$ cat src/rtl/mem_arb_pkg.sv
// Shared definitions for the two-port memory arbiter: state encoding,
// requester indices and the default acknowledge timeout.
package mem_arb_pkg;

  typedef enum logic [1:0] {
    IDLE  = 2'd0,
    BUSY0 = 2'd1,
    BUSY1 = 2'd2
  } arb_state_t;

  // Requester indices; also the value driven on the mux select line.
  localparam logic REQ_FETCH = 1'b0;
  localparam logic REQ_LSU   = 1'b1;

  // BUSY cycles allowed without an acknowledge before the access is aborted.
  localparam int DEFAULT_MAX_WAIT = 15;

endpackage

$ cat src/rtl/rr_pick2.sv
// Two-way round-robin chooser. On a tie the requester that did not own
// the port last wins; otherwise the single active requester wins.
module rr_pick2
  import mem_arb_pkg::*;
(
  input  logic req0,
  input  logic req1,
  input  logic last_owner,
  output logic valid,
  output logic winner
);

  // Pure combinational pick; winner is meaningful only while valid is high.
  always_comb begin
    valid  = req0 | req1;
    if (req0 && req1) begin
      winner = ~last_owner;
    end else begin
      winner = req1 ? REQ_LSU : REQ_FETCH;
    end
  end

endmodule

$ cat src/rtl/mem_port_arbiter.sv
// Round-robin arbiter and sequencer for one shared memory port
// (port 0 = instruction fetch, port 1 = load/store). The winning request
// is registered and held until the memory acknowledges or the wait
// counter times out; read data is returned with a one-cycle done pulse.
module mem_port_arbiter
  import mem_arb_pkg::*;
#(
  parameter int DATA_WIDTH = 32,
  parameter int MAX_WAIT   = DEFAULT_MAX_WAIT
) (
  input  logic                  clk,
  input  logic                  rst,
  input  logic                  req0,
  input  logic [DATA_WIDTH-1:0] addr0,
  input  logic                  req1,
  input  logic [DATA_WIDTH-1:0] addr1,
  input  logic                  we1,
  input  logic [DATA_WIDTH-1:0] wdata1,
  output logic                  gnt0,
  output logic                  gnt1,
  output logic                  done0,
  output logic                  done1,
  output logic                  err0,
  output logic                  err1,
  output logic [DATA_WIDTH-1:0] rdata,
  output logic                  mux_sel,
  output logic                  mem_req,
  output logic                  mem_we,
  output logic [DATA_WIDTH-1:0] mem_addr,
  output logic [DATA_WIDTH-1:0] mem_wdata,
  input  logic                  mem_ack,
  input  logic [DATA_WIDTH-1:0] mem_rdata
);

  localparam int CW = $clog2(MAX_WAIT + 1);
  // The counter holds the number of ack-less BUSY cycles already elapsed.
  // When it shows MAX_WAIT-1 and this cycle also has no ack, the counter
  // reaches MAX_WAIT now and the access is aborted at this edge.
  localparam logic [CW-1:0] CNT_LAST = CW'(MAX_WAIT - 1);
  localparam logic [CW-1:0] CNT_MAX  = CW'(MAX_WAIT);

  arb_state_t      state_reg;
  logic            last_owner_reg;
  logic [CW-1:0]   cnt_reg;

  logic            busy;
  logic            illegal;
  logic            owner;
  logic            ack_done;
  logic            timeout;
  logic            pick_last;
  logic            pick_valid;
  logic            pick_winner;
  logic            do_grant;
  logic            do_release;
  logic [DATA_WIDTH-1:0] cap_addr;
  logic [DATA_WIDTH-1:0] cap_wdata;
  logic            cap_we;

  // Decode current state and completion events; the ack path arbitrates
  // with last_owner already updated to the finishing requester.
  always_comb begin
    busy      = (state_reg == BUSY0) || (state_reg == BUSY1);
    illegal   = !busy && (state_reg != IDLE);
    owner     = (state_reg == BUSY1) ? REQ_LSU : REQ_FETCH;
    ack_done  = busy & mem_ack;
    timeout   = busy & ~mem_ack & (cnt_reg == CNT_LAST);
    pick_last = ack_done ? owner : last_owner_reg;
  end

  rr_pick2 u_pick (
    .req0       (req0),
    .req1       (req1),
    .last_owner (pick_last),
    .valid      (pick_valid),
    .winner     (pick_winner)
  );

  // Select the request to capture and decide between grant, release or wait.
  always_comb begin
    do_grant   = pick_valid & ((state_reg == IDLE) | ack_done);
    do_release = (ack_done & ~pick_valid) | timeout | illegal;
    cap_addr   = pick_winner ? addr1 : addr0;
    cap_wdata  = pick_winner ? wdata1 : '0;
    cap_we     = pick_winner & we1;
  end

  // Arbitration FSM with registered grants, memory request and pulses.
  always_ff @(posedge clk) begin
    if (rst) begin
      state_reg      <= IDLE;
      last_owner_reg <= REQ_LSU;
      cnt_reg        <= '0;
      gnt0           <= 1'b0;
      gnt1           <= 1'b0;
      done0          <= 1'b0;
      done1          <= 1'b0;
      err0           <= 1'b0;
      err1           <= 1'b0;
      mux_sel        <= 1'b0;
      mem_req        <= 1'b0;
      mem_we         <= 1'b0;
      rdata          <= '0;
      mem_addr       <= '0;
      mem_wdata      <= '0;
    end else begin
      done0 <= 1'b0;
      done1 <= 1'b0;
      err0  <= 1'b0;
      err1  <= 1'b0;

      if (ack_done) begin
        rdata          <= mem_rdata;
        done0          <= ~owner;
        done1          <= owner;
        last_owner_reg <= owner;
      end

      if (timeout) begin
        err0           <= ~owner;
        err1           <= owner;
        last_owner_reg <= owner;
      end

      if (do_grant) begin
        state_reg <= pick_winner ? BUSY1 : BUSY0;
        gnt0      <= ~pick_winner;
        gnt1      <= pick_winner;
        mux_sel   <= pick_winner;
        mem_req   <= 1'b1;
        mem_we    <= cap_we;
        mem_addr  <= cap_addr;
        mem_wdata <= cap_wdata;
        cnt_reg   <= '0;
      end else if (do_release) begin
        state_reg <= IDLE;
        gnt0      <= 1'b0;
        gnt1      <= 1'b0;
        mux_sel   <= 1'b0;
        mem_req   <= 1'b0;
        mem_we    <= 1'b0;
        cnt_reg   <= '0;
      end else if (busy && (cnt_reg != CNT_MAX)) begin
        cnt_reg <= cnt_reg + 1'b1;
      end
    end
  end

endmodule

$ cat config.mk
export PLATFORM = ihp-sg13g2
export DESIGN_NAME = mem_port_arbiter
export DESIGN_NICKNAME = d
export VERILOG_FILES = /design/src/rtl/mem_arb_pkg.sv /design/src/rtl/rr_pick2.sv /design/src/rtl/mem_port_arbiter.sv
export SDC_FILE = /design/constraint.sdc
export NUM_CORES = 1
export LEC_CHECK = 0
export BUFFER_PORTS_ARGS = -buffer_cell sg13g2_buf_2
export CAP_MARGIN = 15
export CORE_MARGIN = 20
export CORE_UTILIZATION = 45
export CTS_CLUSTER_DIAMETER = 60
export CTS_CLUSTER_SIZE = 8
export DETAILED_ROUTE_END_ITERATION = 10
export PLACE_DENSITY = 0.76
export SLEW_MARGIN = 40
export SYNTH_ARGS = -nofsm -noshare
export SYNTH_HDL_FRONTEND = slang
export SYNTH_SLANG_ARGS = --single-unit
$ cat constraint.sdc
create_clock -name clk -period 3.39 [get_ports clk]
set_input_delay 0.1695 -clock clk [delete_from_list [all_inputs] [get_ports clk]]
set_output_delay 0.1695 -clock clk [all_outputs]
set_load 0.01 [all_outputs]
==> metrics, run 1 <==
Yosys warnings 1; RSZ-0062 raised after global routing false; Tapcells 0; CTS tree done; outcome finished, violations left; largest family of logic cells by synthesized area compound AO/OA/AOI/OAI gates; Sinks on Clock Net 109; Max IR drop VDD 18.8 mV; final wirelength 23.1 mm; Final min period 1.77 ns; first-pass GRT wire length 34.5 mm; Resize count post-CTS 0; post-route cell area 0.0127 mm²; largest registers mem_addr: 32 flops, mem_wdata: 32 flops, rdata: 32 flops; dpl hpwl 19.2 mm; chip height 183 µm; Sequential Area 0.00534 mm²; required time worst endpoint 3.55 ns; Seq/Total Area, Yosys 58.2%; die area 0.0334 mm²; compound-cell area share of the yosys netlist 17.5%; Post-Layout Cell Count 921; synth top area cells dfrbpq_1, a21oi_1, nand2_1; commonest cells in the netlist nand2_1, a21oi_1, dfrbpq_1; max-fanout violation count 1; leak pwr 518 nW; Critical Path Max Stage Delay 0.23 ns; Synth Cell Area 0.00917 mm²; maxcap violations 0; Final Wtd Congestion 0.622; Pwr Density 264 mW/mm²; Final Cycle Share 52.1%; DRT Pass-1 Iters 4; post-DR vias/cell 5.15; Worst Tran Pin Value 0.298 ns; Final Hold Viols 0; endpoints failing setup 0; Setup Fix Bufs, Post-CTS 0; DRT antenna net count 0; DR WL/cell 25.1 µm; top-area cell type share of the netlist area 58.2%; hold_buf cts 0; Crit. End Element register; largest net degree at the start of global routing 17; Setup CP Type register to register; Die Span X 183 µm; PortBufs 238; xor-xnor portion of the synthesized cell area 0.158%; Setup Total Neg Slack 0 ns; crit-path cells nand2b_1 > a21oi_2 > nor2b_2 > buf_1 > buf_1 > buf_1 > buf_1 > nand3_1 > a21oi_1; mux cell area share after synthesis 0%; DRT iter0 DRCs 203; biggest area consumer among synthesized cells dfrbpq_1; Fillers 1,070; Final nets 1,054; placed cell area 0.0120 mm²; Worst slew margin 88.1%; multi-input logic area 0.00319 mm²; vias in the first global route 5,062; largest fanout on the critical path 8; antenna violations before repair 0; gr ovfl total 0; Yosys reg bits 109; I/O pin cnt 239; H-tree levels 4; clk root buf buf_8; Synth Flop Type dfrbpq_1; synthesized area per cell 16.9 µm²; Crit-path slowest cell nor2b_2; Starting Density 46.0%; Remaining DRCs 0; Simple-Gate Fraction of Synth Area 17.1%; Hold Path Class primary input to register; Placed Cells incl. Taps 901; core area 0.0199 mm²; Slew Viols, Final 0; Skew-Pair Late Insertion Delay 0.30 ns; CTS buffer count 17; Via Count 4,743; Arr. time, crit path 1.92 ns; final total power 0.00336 W; failing checks max-fanout violations; proportion of layout cells with a drive suffix above 1 28.0%; Layout area overhead 38.8%; most common cell in the netlist nand2_1; # diodes 0; CTS max path bufs 2; Mapped Cells 543; Worst Setup Start Kind register; row cnt 37; GRT Resource Usage Total 9.20%; most common cell type on the critical path buf_1; Reg clk slew, reported paths 0.03 ns; Achievable Freq 0.566 GHz; Clock Skew 0.00579 ns; Yosys cell types 26
[worst max-delay path, delay by kind of cell (launching register included)]
| family | cells | cell delay, ns |
|---|---|---|
| buffers and inverters | 4 | 0.76 |
| AO/OA/AOI/OAI | 2 | 0.22 |
| AND/OR/NAND/NOR | 3 | 0.46 |
| flip-flops | 1 | 0.18 |
[metal layers]
layer   track usage (%)  wire length (µm)  part of all wire (%)  vias up
Metal5                0                 0                     0        -
Metal4                0               281                   1.2        0
Metal3             16.2             11500                    50       57
Metal2             21.1             11300                    49     2127
Metal1                -                 -                     -     2559
[kinds of logic (layout without fill, tap and decap cells)]
family | after synthesis | in the layout
AO/OA/AOI/OAI | 175 | 175
XOR/XNOR | 1 | 1
buffers and inverters | 57 | 327
flip-flops | 109 | 109
other | 1 | 109
AND/OR/NAND/NOR | 200 | 200
[placed cells by master, fill, tap and decap left out]
master / instances
buf_2: 238
nand2_1: 135
a21oi_1: 133
dfrbpq_1: 109
tiehi: 109
buf_1: 61
o21ai_1: 37
nand3_1: 34
buf_16: 16
inv_1: 11
nor2_1: 10
nand2b_1: 5
and2_1: 4
nor2b_1: 3
nor4_1: 3
a22oi_1: 2
nor3_1: 2
a21o_1: 1
nand2_2: 1
a21oi_2: 1
nor2b_2: 1
and3_1: 1
xor2_1: 1
a221oi_1: 1
nand4_1: 1
buf_8: 1
[where the power goes]
part / switching [W] / internal (W)
clock network: 0.000362 / 0.000709
registers: 0.0000326 / 0.00186
logic: 0.000231 / 0.000157
total: 0.000626 / 0.00273
[worst paths after layout]
kind / from / endpoint / slack (ns) / cells after the start
hold reg to reg: mem_wdata[29]$_SDFFE_PP0P_ / mem_wdata[29]$_SDFFE_PP0P_ / 0.30 / 2
hold / removal: addr0[16] / mem_addr[16]$_SDFFE_PP0P_ / 0.04 / 3
setup / recovery: state_reg[0]$_SDFFE_PP0P_ / mem_wdata[4]$_SDFFE_PP0P_ / 1.62 / 9
setup reg to reg: state_reg[0]$_SDFFE_PP0P_ / mem_wdata[4]$_SDFFE_PP0P_ / 1.62 / 9
[cell type report]
| type | count | share of cell area [%] |
|---|---|---|
| clock buffer | 17 | 5.89 |
| clock inverter | 3 | 0.128 |
| inverter | 8 | 0.342 |
| multi-input combinational | 376 | 25.0 |
| sequential | 109 | 41.9 |
| tie | 109 | 6.21 |
| timing repair buffer | 299 | 20.4 |
[metrics by stage]
step | setup slack [ns] | utilization [%] | hold WS, ns
CTS | 1.62 | 63.8 | 0.0263
global route | 1.46 | 63.8 | 0.0147
detailed placement | 1.61 | 60.0 | 0.289
floorplan | 2.28 | - | 0.271
global placement | 1.70 | 60.0 | 0.286
finish | 1.62 | 63.8 | 0.0411
(Power assumes the default switching activity.)
==> run 2, diff against run 1 <==
Settings changed: ABC_AREA from default to 1, PLACE_DENSITY 0.76 to 0.75.
Clock period 3.39 ns to 1.8 ns, I/O delays scaled along.
==> run 2 against run 1 <==
The run still ends with max-fanout violations unresolved. Core utilization up 6.0 points. Clock skew shrank 0.00051 ns. Routed wire length is 7.4% higher. Cell count grew 16%. Maximum frequency up 14%. Critical path depth unchanged. Die area rose by 3.2%. Register-to-register slack got worse by 1.4 ns. Sequential share of layout area decreased by 4.3 points. Global-route usage grew 0.29 points. Critical endpoint is now rdata[26]$_SDFFE_PP0P_. Largest power group unchanged.
==> metrics, run 2 <==
placed cell area 0.0126 mm²; Fillers 1,002; CP delay by family, top buffers and inverters; core area 0.0203 mm²; row cnt 37; CTS tree done; Synth Cell Area 0.00955 mm²; largest net degree at the start of global routing 17; internal power 0.00567 W; Pwr Density 506 mW/mm²; Resize count post-CTS 0; hold_buf cts 51; outcome finished, violations left; Flop pwr share 53.7%; post-route cell area 0.0142 mm²; dpl hpwl 19.7 mm; Setup Total Neg Slack 0 ns; Arr. time, crit path 1.71 ns; die area 0.0345 mm²; GRT Metal2 Usage 22.6%; top-area cell type share of the netlist area 55.9%; biggest area consumer among synthesized cells dfrbpq_1; Hold Path Class primary input to register; Critical Path Max Stage Delay 0.23 ns; Sw Pwr 0.00152 W; CTS max path bufs 2; DRT iter0 DRCs 201; Post-Layout Cell Count 1,072; Layout area overhead 48.7%; net switching share of the total power 21.1%; Yosys warnings 1; Setup CP Type register to register; DRT antenna net count 0; leak pwr 480 nW; failing checks max-fanout violations; Setup Fix Bufs, Post-CTS 0; Die Span X 186 µm; Final Hold Viols 0; Skew-Pair Late Insertion Delay 0.29 ns; CTS buffer count 17; synth top area cells dfrbpq_1, a21oi_1, nand2_1; most common cell after layout, fill and taps aside buf_2; DR WL/cell 23.1 µm; clk root buf buf_8; I/O pin cnt 239; Mapped Cells 632; Worst slew margin 90.6%; Worst Setup Start Kind register; post-DR vias/cell 4.75; Final Cycle Share 85.9%; largest fanout on the critical path 8; gr ovfl total 0; final total power 0.00719 W; Worst Tran Pin Value 0.235 ns; vias in the first global route 5,358; RSZ-0062 raised after global routing false; Clock Skew 0.00528 ns; synthesized area per cell 15.1 µm²; largest registers mem_addr: 32 flops, mem_wdata: 32 flops, rdata: 32 flops; CP bufs+invs 5; H-tree levels 4; Tapcells 0; # diodes 0; clock share of power 27.8%; Seq/Total Area, Yosys 55.9%; Remaining DRCs 0; first-pass GRT wire length 36.4 mm; required time worst endpoint 1.96 ns; Sinks on Clock Net 109; Comb pwr share 18.6%; Starting Density 46.9%; proportion of layout cells with a drive suffix above 1 25.0%; Reg clk slew, reported paths 0.03 ns; Yosys reg bits 109; max-fanout violation count 1; Crit. End Element register; maxcap violations 0; grt peak-use layer Metal2; Final min period 1.55 ns; commonest non-fill, non-tap cells in the layout buf_2, nand2_1, dfrbpq_1, tiehi, a21oi_1; final wirelength 24.8 mm; commonest cells in the netlist nand2_1, dfrbpq_1, a21oi_1; Worst Hold Slack 0.00656 ns; Achievable Freq 0.647 GHz; most common cell type on the critical path buf_1; Metal3 GRT Util 16.1%; Placed Cells incl. Taps 1,001; Final Wtd Congestion 0.599; Via Count 5,094; Slew Viols, Final 0; most common cell in the netlist nand2_1; DRT Pass-1 Iters 4; antenna violations before repair 0; Metal4 usage 0%; Crit-path slowest cell dfrbpq_1; PortBufs 238; Yosys cell types 21; crit-path cells xor2_1 > nand2_2 > buf_1 > buf_1 > buf_1 > buf_1 > buf_1 > o21ai_1 > a21oi_1; Final nets 1,205; GRT Resource Usage Total 9.49%; endpoints failing setup 0; Synth Flop Type dfrbpq_1; Max IR drop VDD 10.5 mV; chip height 186 µm
[run 2: cells by family after synthesis]
family / Yosys count / share of synthesized area [%]
xor gates and xnor gates: 1 / 0.152
DFF: 109 / 55.9
other: 1 / 0.0760
AOI/OAI and AO/OA: 170 / 16.3
and+or+nand+nor: 229 / 19.0
buffers and inverters: 122 / 8.55
[run 2: worst register-to-register path: stages (launching register included)]
cell and delay (ns):
dfrbpq_1 0.23, xor2_1 0.12, nand2_2 0.07, buf_1 0.15, buf_1 0.17, buf_1 0.17
buf_1 0.16, buf_1 0.18, o21ai_1 0.09, a21oi_1 0.08
[run 2: through the flow]
step,setup slack (ns),util (%)
after detailed placement,0.277,61.9
after CTS,0.275,69.8
after global placement,0.358,61.9
after floorplan,0.566,-
after global routing,0.125,69.8
final,0.253,69.8
[run 2: final cells by class]
cell class	instances	area, µm²	area share [%]
flip-flops and latches	109	5340	37.6
repair buffers	355	3480	24.5
multi-input cells	400	3380	23.8
clock inverters	3	16.3	0.115
clock buffers	17	749	5.28
inverters	79	435	3.07
tie cells	109	791	5.57
[run 2: path summary, 6_finish.rpt]
check	startpoint	end	slack [ns]	cells after the start
worst max register to register	state_reg[0]$_SDFFE_PP0P_	rdata[26]$_SDFFE_PP0P_	0.25	9
worst max-delay path	state_reg[0]$_SDFFE_PP0P_	rdata[26]$_SDFFE_PP0P_	0.25	9
worst min register to register	rdata[19]$_SDFFE_PP0P_	rdata[19]$_SDFFE_PP0P_	0.29	2
worst min-delay path	wdata1[31]	mem_wdata[31]$_SDFFE_PP0P_	0.007	3
[run 2: power by group through the flow]
| stage | combinational, W | clock [W] | sequential, W |
|---|---|---|---|
| 3_3_place_gp | 0.00125 | 0 | 0.00387 |
| 3_5_place_dp | 0.00126 | 0 | 0.00389 |
| 6_report | 0.00134 | 0.00200 | 0.00386 |
| 4_1_cts | 0.00134 | 0.00204 | 0.00386 |
| 2_1_floorplan | 0.000629 | 0 | 0.00394 |
| 5_1_grt | 0.00149 | 0.00211 | 0.00388 |
[run 2: routing by layer]
metal | share of wire [%] | routed length (µm)
Metal2 | 52 | 12800
Metal3 | 47 | 11700
Metal4 | 1.3 | 329
Metal5 | 0 | 0
==> run 3, diff against run 2 <==
Settings changed: CORE_UTILIZATION 45 to 50, PLACE_DENSITY 0.75 to 0.83.
==> run 3 against run 2 <==
The flow still finishes with violations (max-fanout violations). Sequential power hardly changed. Die area is 7.9% lower. Critical endpoint is now rdata[13]$_SDFFE_PP0P_. Highest routed layer unchanged. Setup slack worse by 0.10 ns. Critical path depth is 1 lower. Sequential cell count stayed put. Non-clock buffer count is 54 higher.
==> metrics, run 3 (synthesis results as in run 2) <==
Comb pwr share 22.4%; clock share of power 18.9%; vias in the first global route 5,871; wl on Metal2 15.2 mm; Layout area overhead 53.8%; Sinks on Clock Net 109; DRT antenna net count 0; outcome finished, violations left; Tapcells 0; Reg clk slew, reported paths 0.04 ns; endpoints failing setup 0; net switching share of the total power 22.6%; Final Hold Viols 0; clk root buf buf_4; Max IR drop VDD 6.33 mV; crit-path cells xor2_1 > nand2_2 > buf_1 > buf_1 > buf_1 > buf_1 > o21ai_1 > a21oi_1; commonest non-fill, non-tap cells in the layout buf_2, nand2_1, dfrbpq_1, tiehi, a21oi_1; final total power 0.00657 W; final wirelength 28.6 mm; antenna violations before repair 0; Achievable Freq 0.607 GHz; Arr. time, crit path 1.84 ns; DR WL/cell 25.4 µm; gr ovfl total 0; RR Startpoint state_reg[0]$_SDFFE_PP0P_; CTS buffer count 17; Fillers 720; Clock Skew 0.00532 ns; Worst slew margin 89.9%; Worst Setup Start Kind register; GRT Resource Usage Total 11.7%; Starting Density 52.4%; Skew-Pair Late Insertion Delay 0.34 ns; die area 0.0317 mm²; largest net degree at the start of global routing 17; Crit. End Element register; Flop pwr share 58.7%; Post-Layout Cell Count 1,126; Worst Reg2Reg Path Length in Cells 8; internal power 0.00509 W; CTS tree done; HP Start addr1[26]; required time worst endpoint 2.00 ns; CP bufs+invs 4; Hold Path Class primary input to register; Via Count 5,804; # diodes 0; routed length on Metal3 11.8 mm; leak pwr 343 nW; maxcap violations 0; CP delay by family, top buffers and inverters; Sw Pwr 0.00149 W; Final nets 1,259; Setup Total Neg Slack 0 ns; first-pass GRT wire length 41.2 mm; worst hold endpoint mem_addr[26]$_SDFFE_PP0P_; dpl hpwl 19.9 mm; CTS max path bufs 2; H-tree levels 4; DRT Pass-1 Iters 5; Final Cycle Share 91.5%; Remaining DRCs 0; R2R setup slack 0.15 ns; I/O pin cnt 239; post-DR vias/cell 5.15; largest fanout on the critical path 7; Die Span X 178 µm; RSZ-0062 raised after global routing false; Pwr Density 448 mW/mm²; most common cell after layout, fill and taps aside buf_2; most common cell type on the critical path buf_1; max-fanout violation count 1; core area 0.0182 mm²; PortBufs 238; failing checks max-fanout violations; row cnt 35; DRT iter0 DRCs 297; Placed Cells incl. Taps 1,007; chip height 178 µm; Final min period 1.65 ns; Slew Viols, Final 0; hold path depth 4; Critical Path Max Stage Delay 0.24 ns; Final Wtd Congestion 0.595; proportion of layout cells with a drive suffix above 1 24.1%; Setup CP Type register to register; Reg-to-Reg End rdata[13]$_SDFFE_PP0P_; Crit-path slowest cell dfrbpq_1; Worst Tran Pin Value 0.252 ns; Metal4 WL 1.61 mm; largest registers mem_addr: 32 flops, mem_wdata: 32 flops, rdata: 32 flops
run 3: cell types whose count changed in the layout (fill, tap and decap cells not counted), sizes merged:
cell / previous run / this run
buf: 321 / 330
dlygate4sd3: 51 / 96
run 3: worst max path at each step:
stage / endpoint / start / cells after the start
final: rdata[13]$_SDFFE_PP0P_ / state_reg[0]$_SDFFE_PP0P_ / 8
after global routing: rdata[13]$_SDFFE_PP0P_ / state_reg[0]$_SDFFE_PP0P_ / 8
after CTS: mem_wdata[6]$_SDFFE_PP0P_ / state_reg[0]$_SDFFE_PP0P_ / 9
after detailed placement: mem_wdata[6]$_SDFFE_PP0P_ / state_reg[0]$_SDFFE_PP0P_ / 9
after global placement: mem_addr[16]$_SDFFE_PP0P_ / state_reg[0]$_SDFFE_PP0P_ / 10
after floorplan: mem_addr[0]$_SDFFE_PP0P_ / state_reg[0]$_SDFFE_PP0P_ / 10
run 3: routing by layer:
layer	vias to the layer above	GRT usage (%)	share of wire (%)
Metal2	2617	30.7	53
Metal3	229	16.9	41
Metal4	0	0.875	5.6
Metal5	-	0	0
Metal1	2958	-	-
run 3: power by group through the flow:
stage / Clock (W) / Combinational (W) / Sequential, W
finish: 0.00124 / 0.00148 / 0.00386
global route: 0.00135 / 0.00162 / 0.00388
CTS: 0.00127 / 0.00140 / 0.00385
detailed placement: 0 / 0.00128 / 0.00389
global placement: 0 / 0.00125 / 0.00387
floorplan: 0 / 0.000629 / 0.00394
run 3: layout make-up:
type | count | area, µm² | area share (%)
clock buffer | 17 | 392 | 2.67
clock inverter | 3 | 16.3 | 0.111
inverter | 79 | 435 | 2.97
multi-input combinational | 400 | 3380 | 23.0
sequential | 109 | 5340 | 36.4
tie | 109 | 791 | 5.39
timing repair buffer | 409 | 4320 | 29.4
run 3: tightest hold or removal path, cell delays in order:
cell	delay, ns
buf_2	0.06
nand2_1	0.03
nor2b_1	0.09
nor2b_1	0.04
run 3: what timing repair did:
| action | 4_1_cts | 5_1_grt |
|---|---|---|
| setup buffers | 0 | 3 |
| setup endpoints to repair | 0 | 34 |
| resized for setup | 0 | 1 |
| hold buffers | 91 | 5 |
| endpoints found under the hold margin | 86 | 4 |
run 3: stage by stage:
step / worst slack, ns / utilization, % / instance area (µm²) / hold WS (ns)
final: 0.154 / 80.6 / 14700 / 0.00599
after CTS: 0.115 / 79.9 / 14600 / 0.00000708
after global routing: 0.00244 / 80.6 / 14700 / 0.000650
after global placement: 0.251 / 69.5 / 12700 / 0.261
after detailed placement: 0.132 / 69.5 / 12700 / 0.264
after floorplan: 0.566 / - / 10300 / 0.183
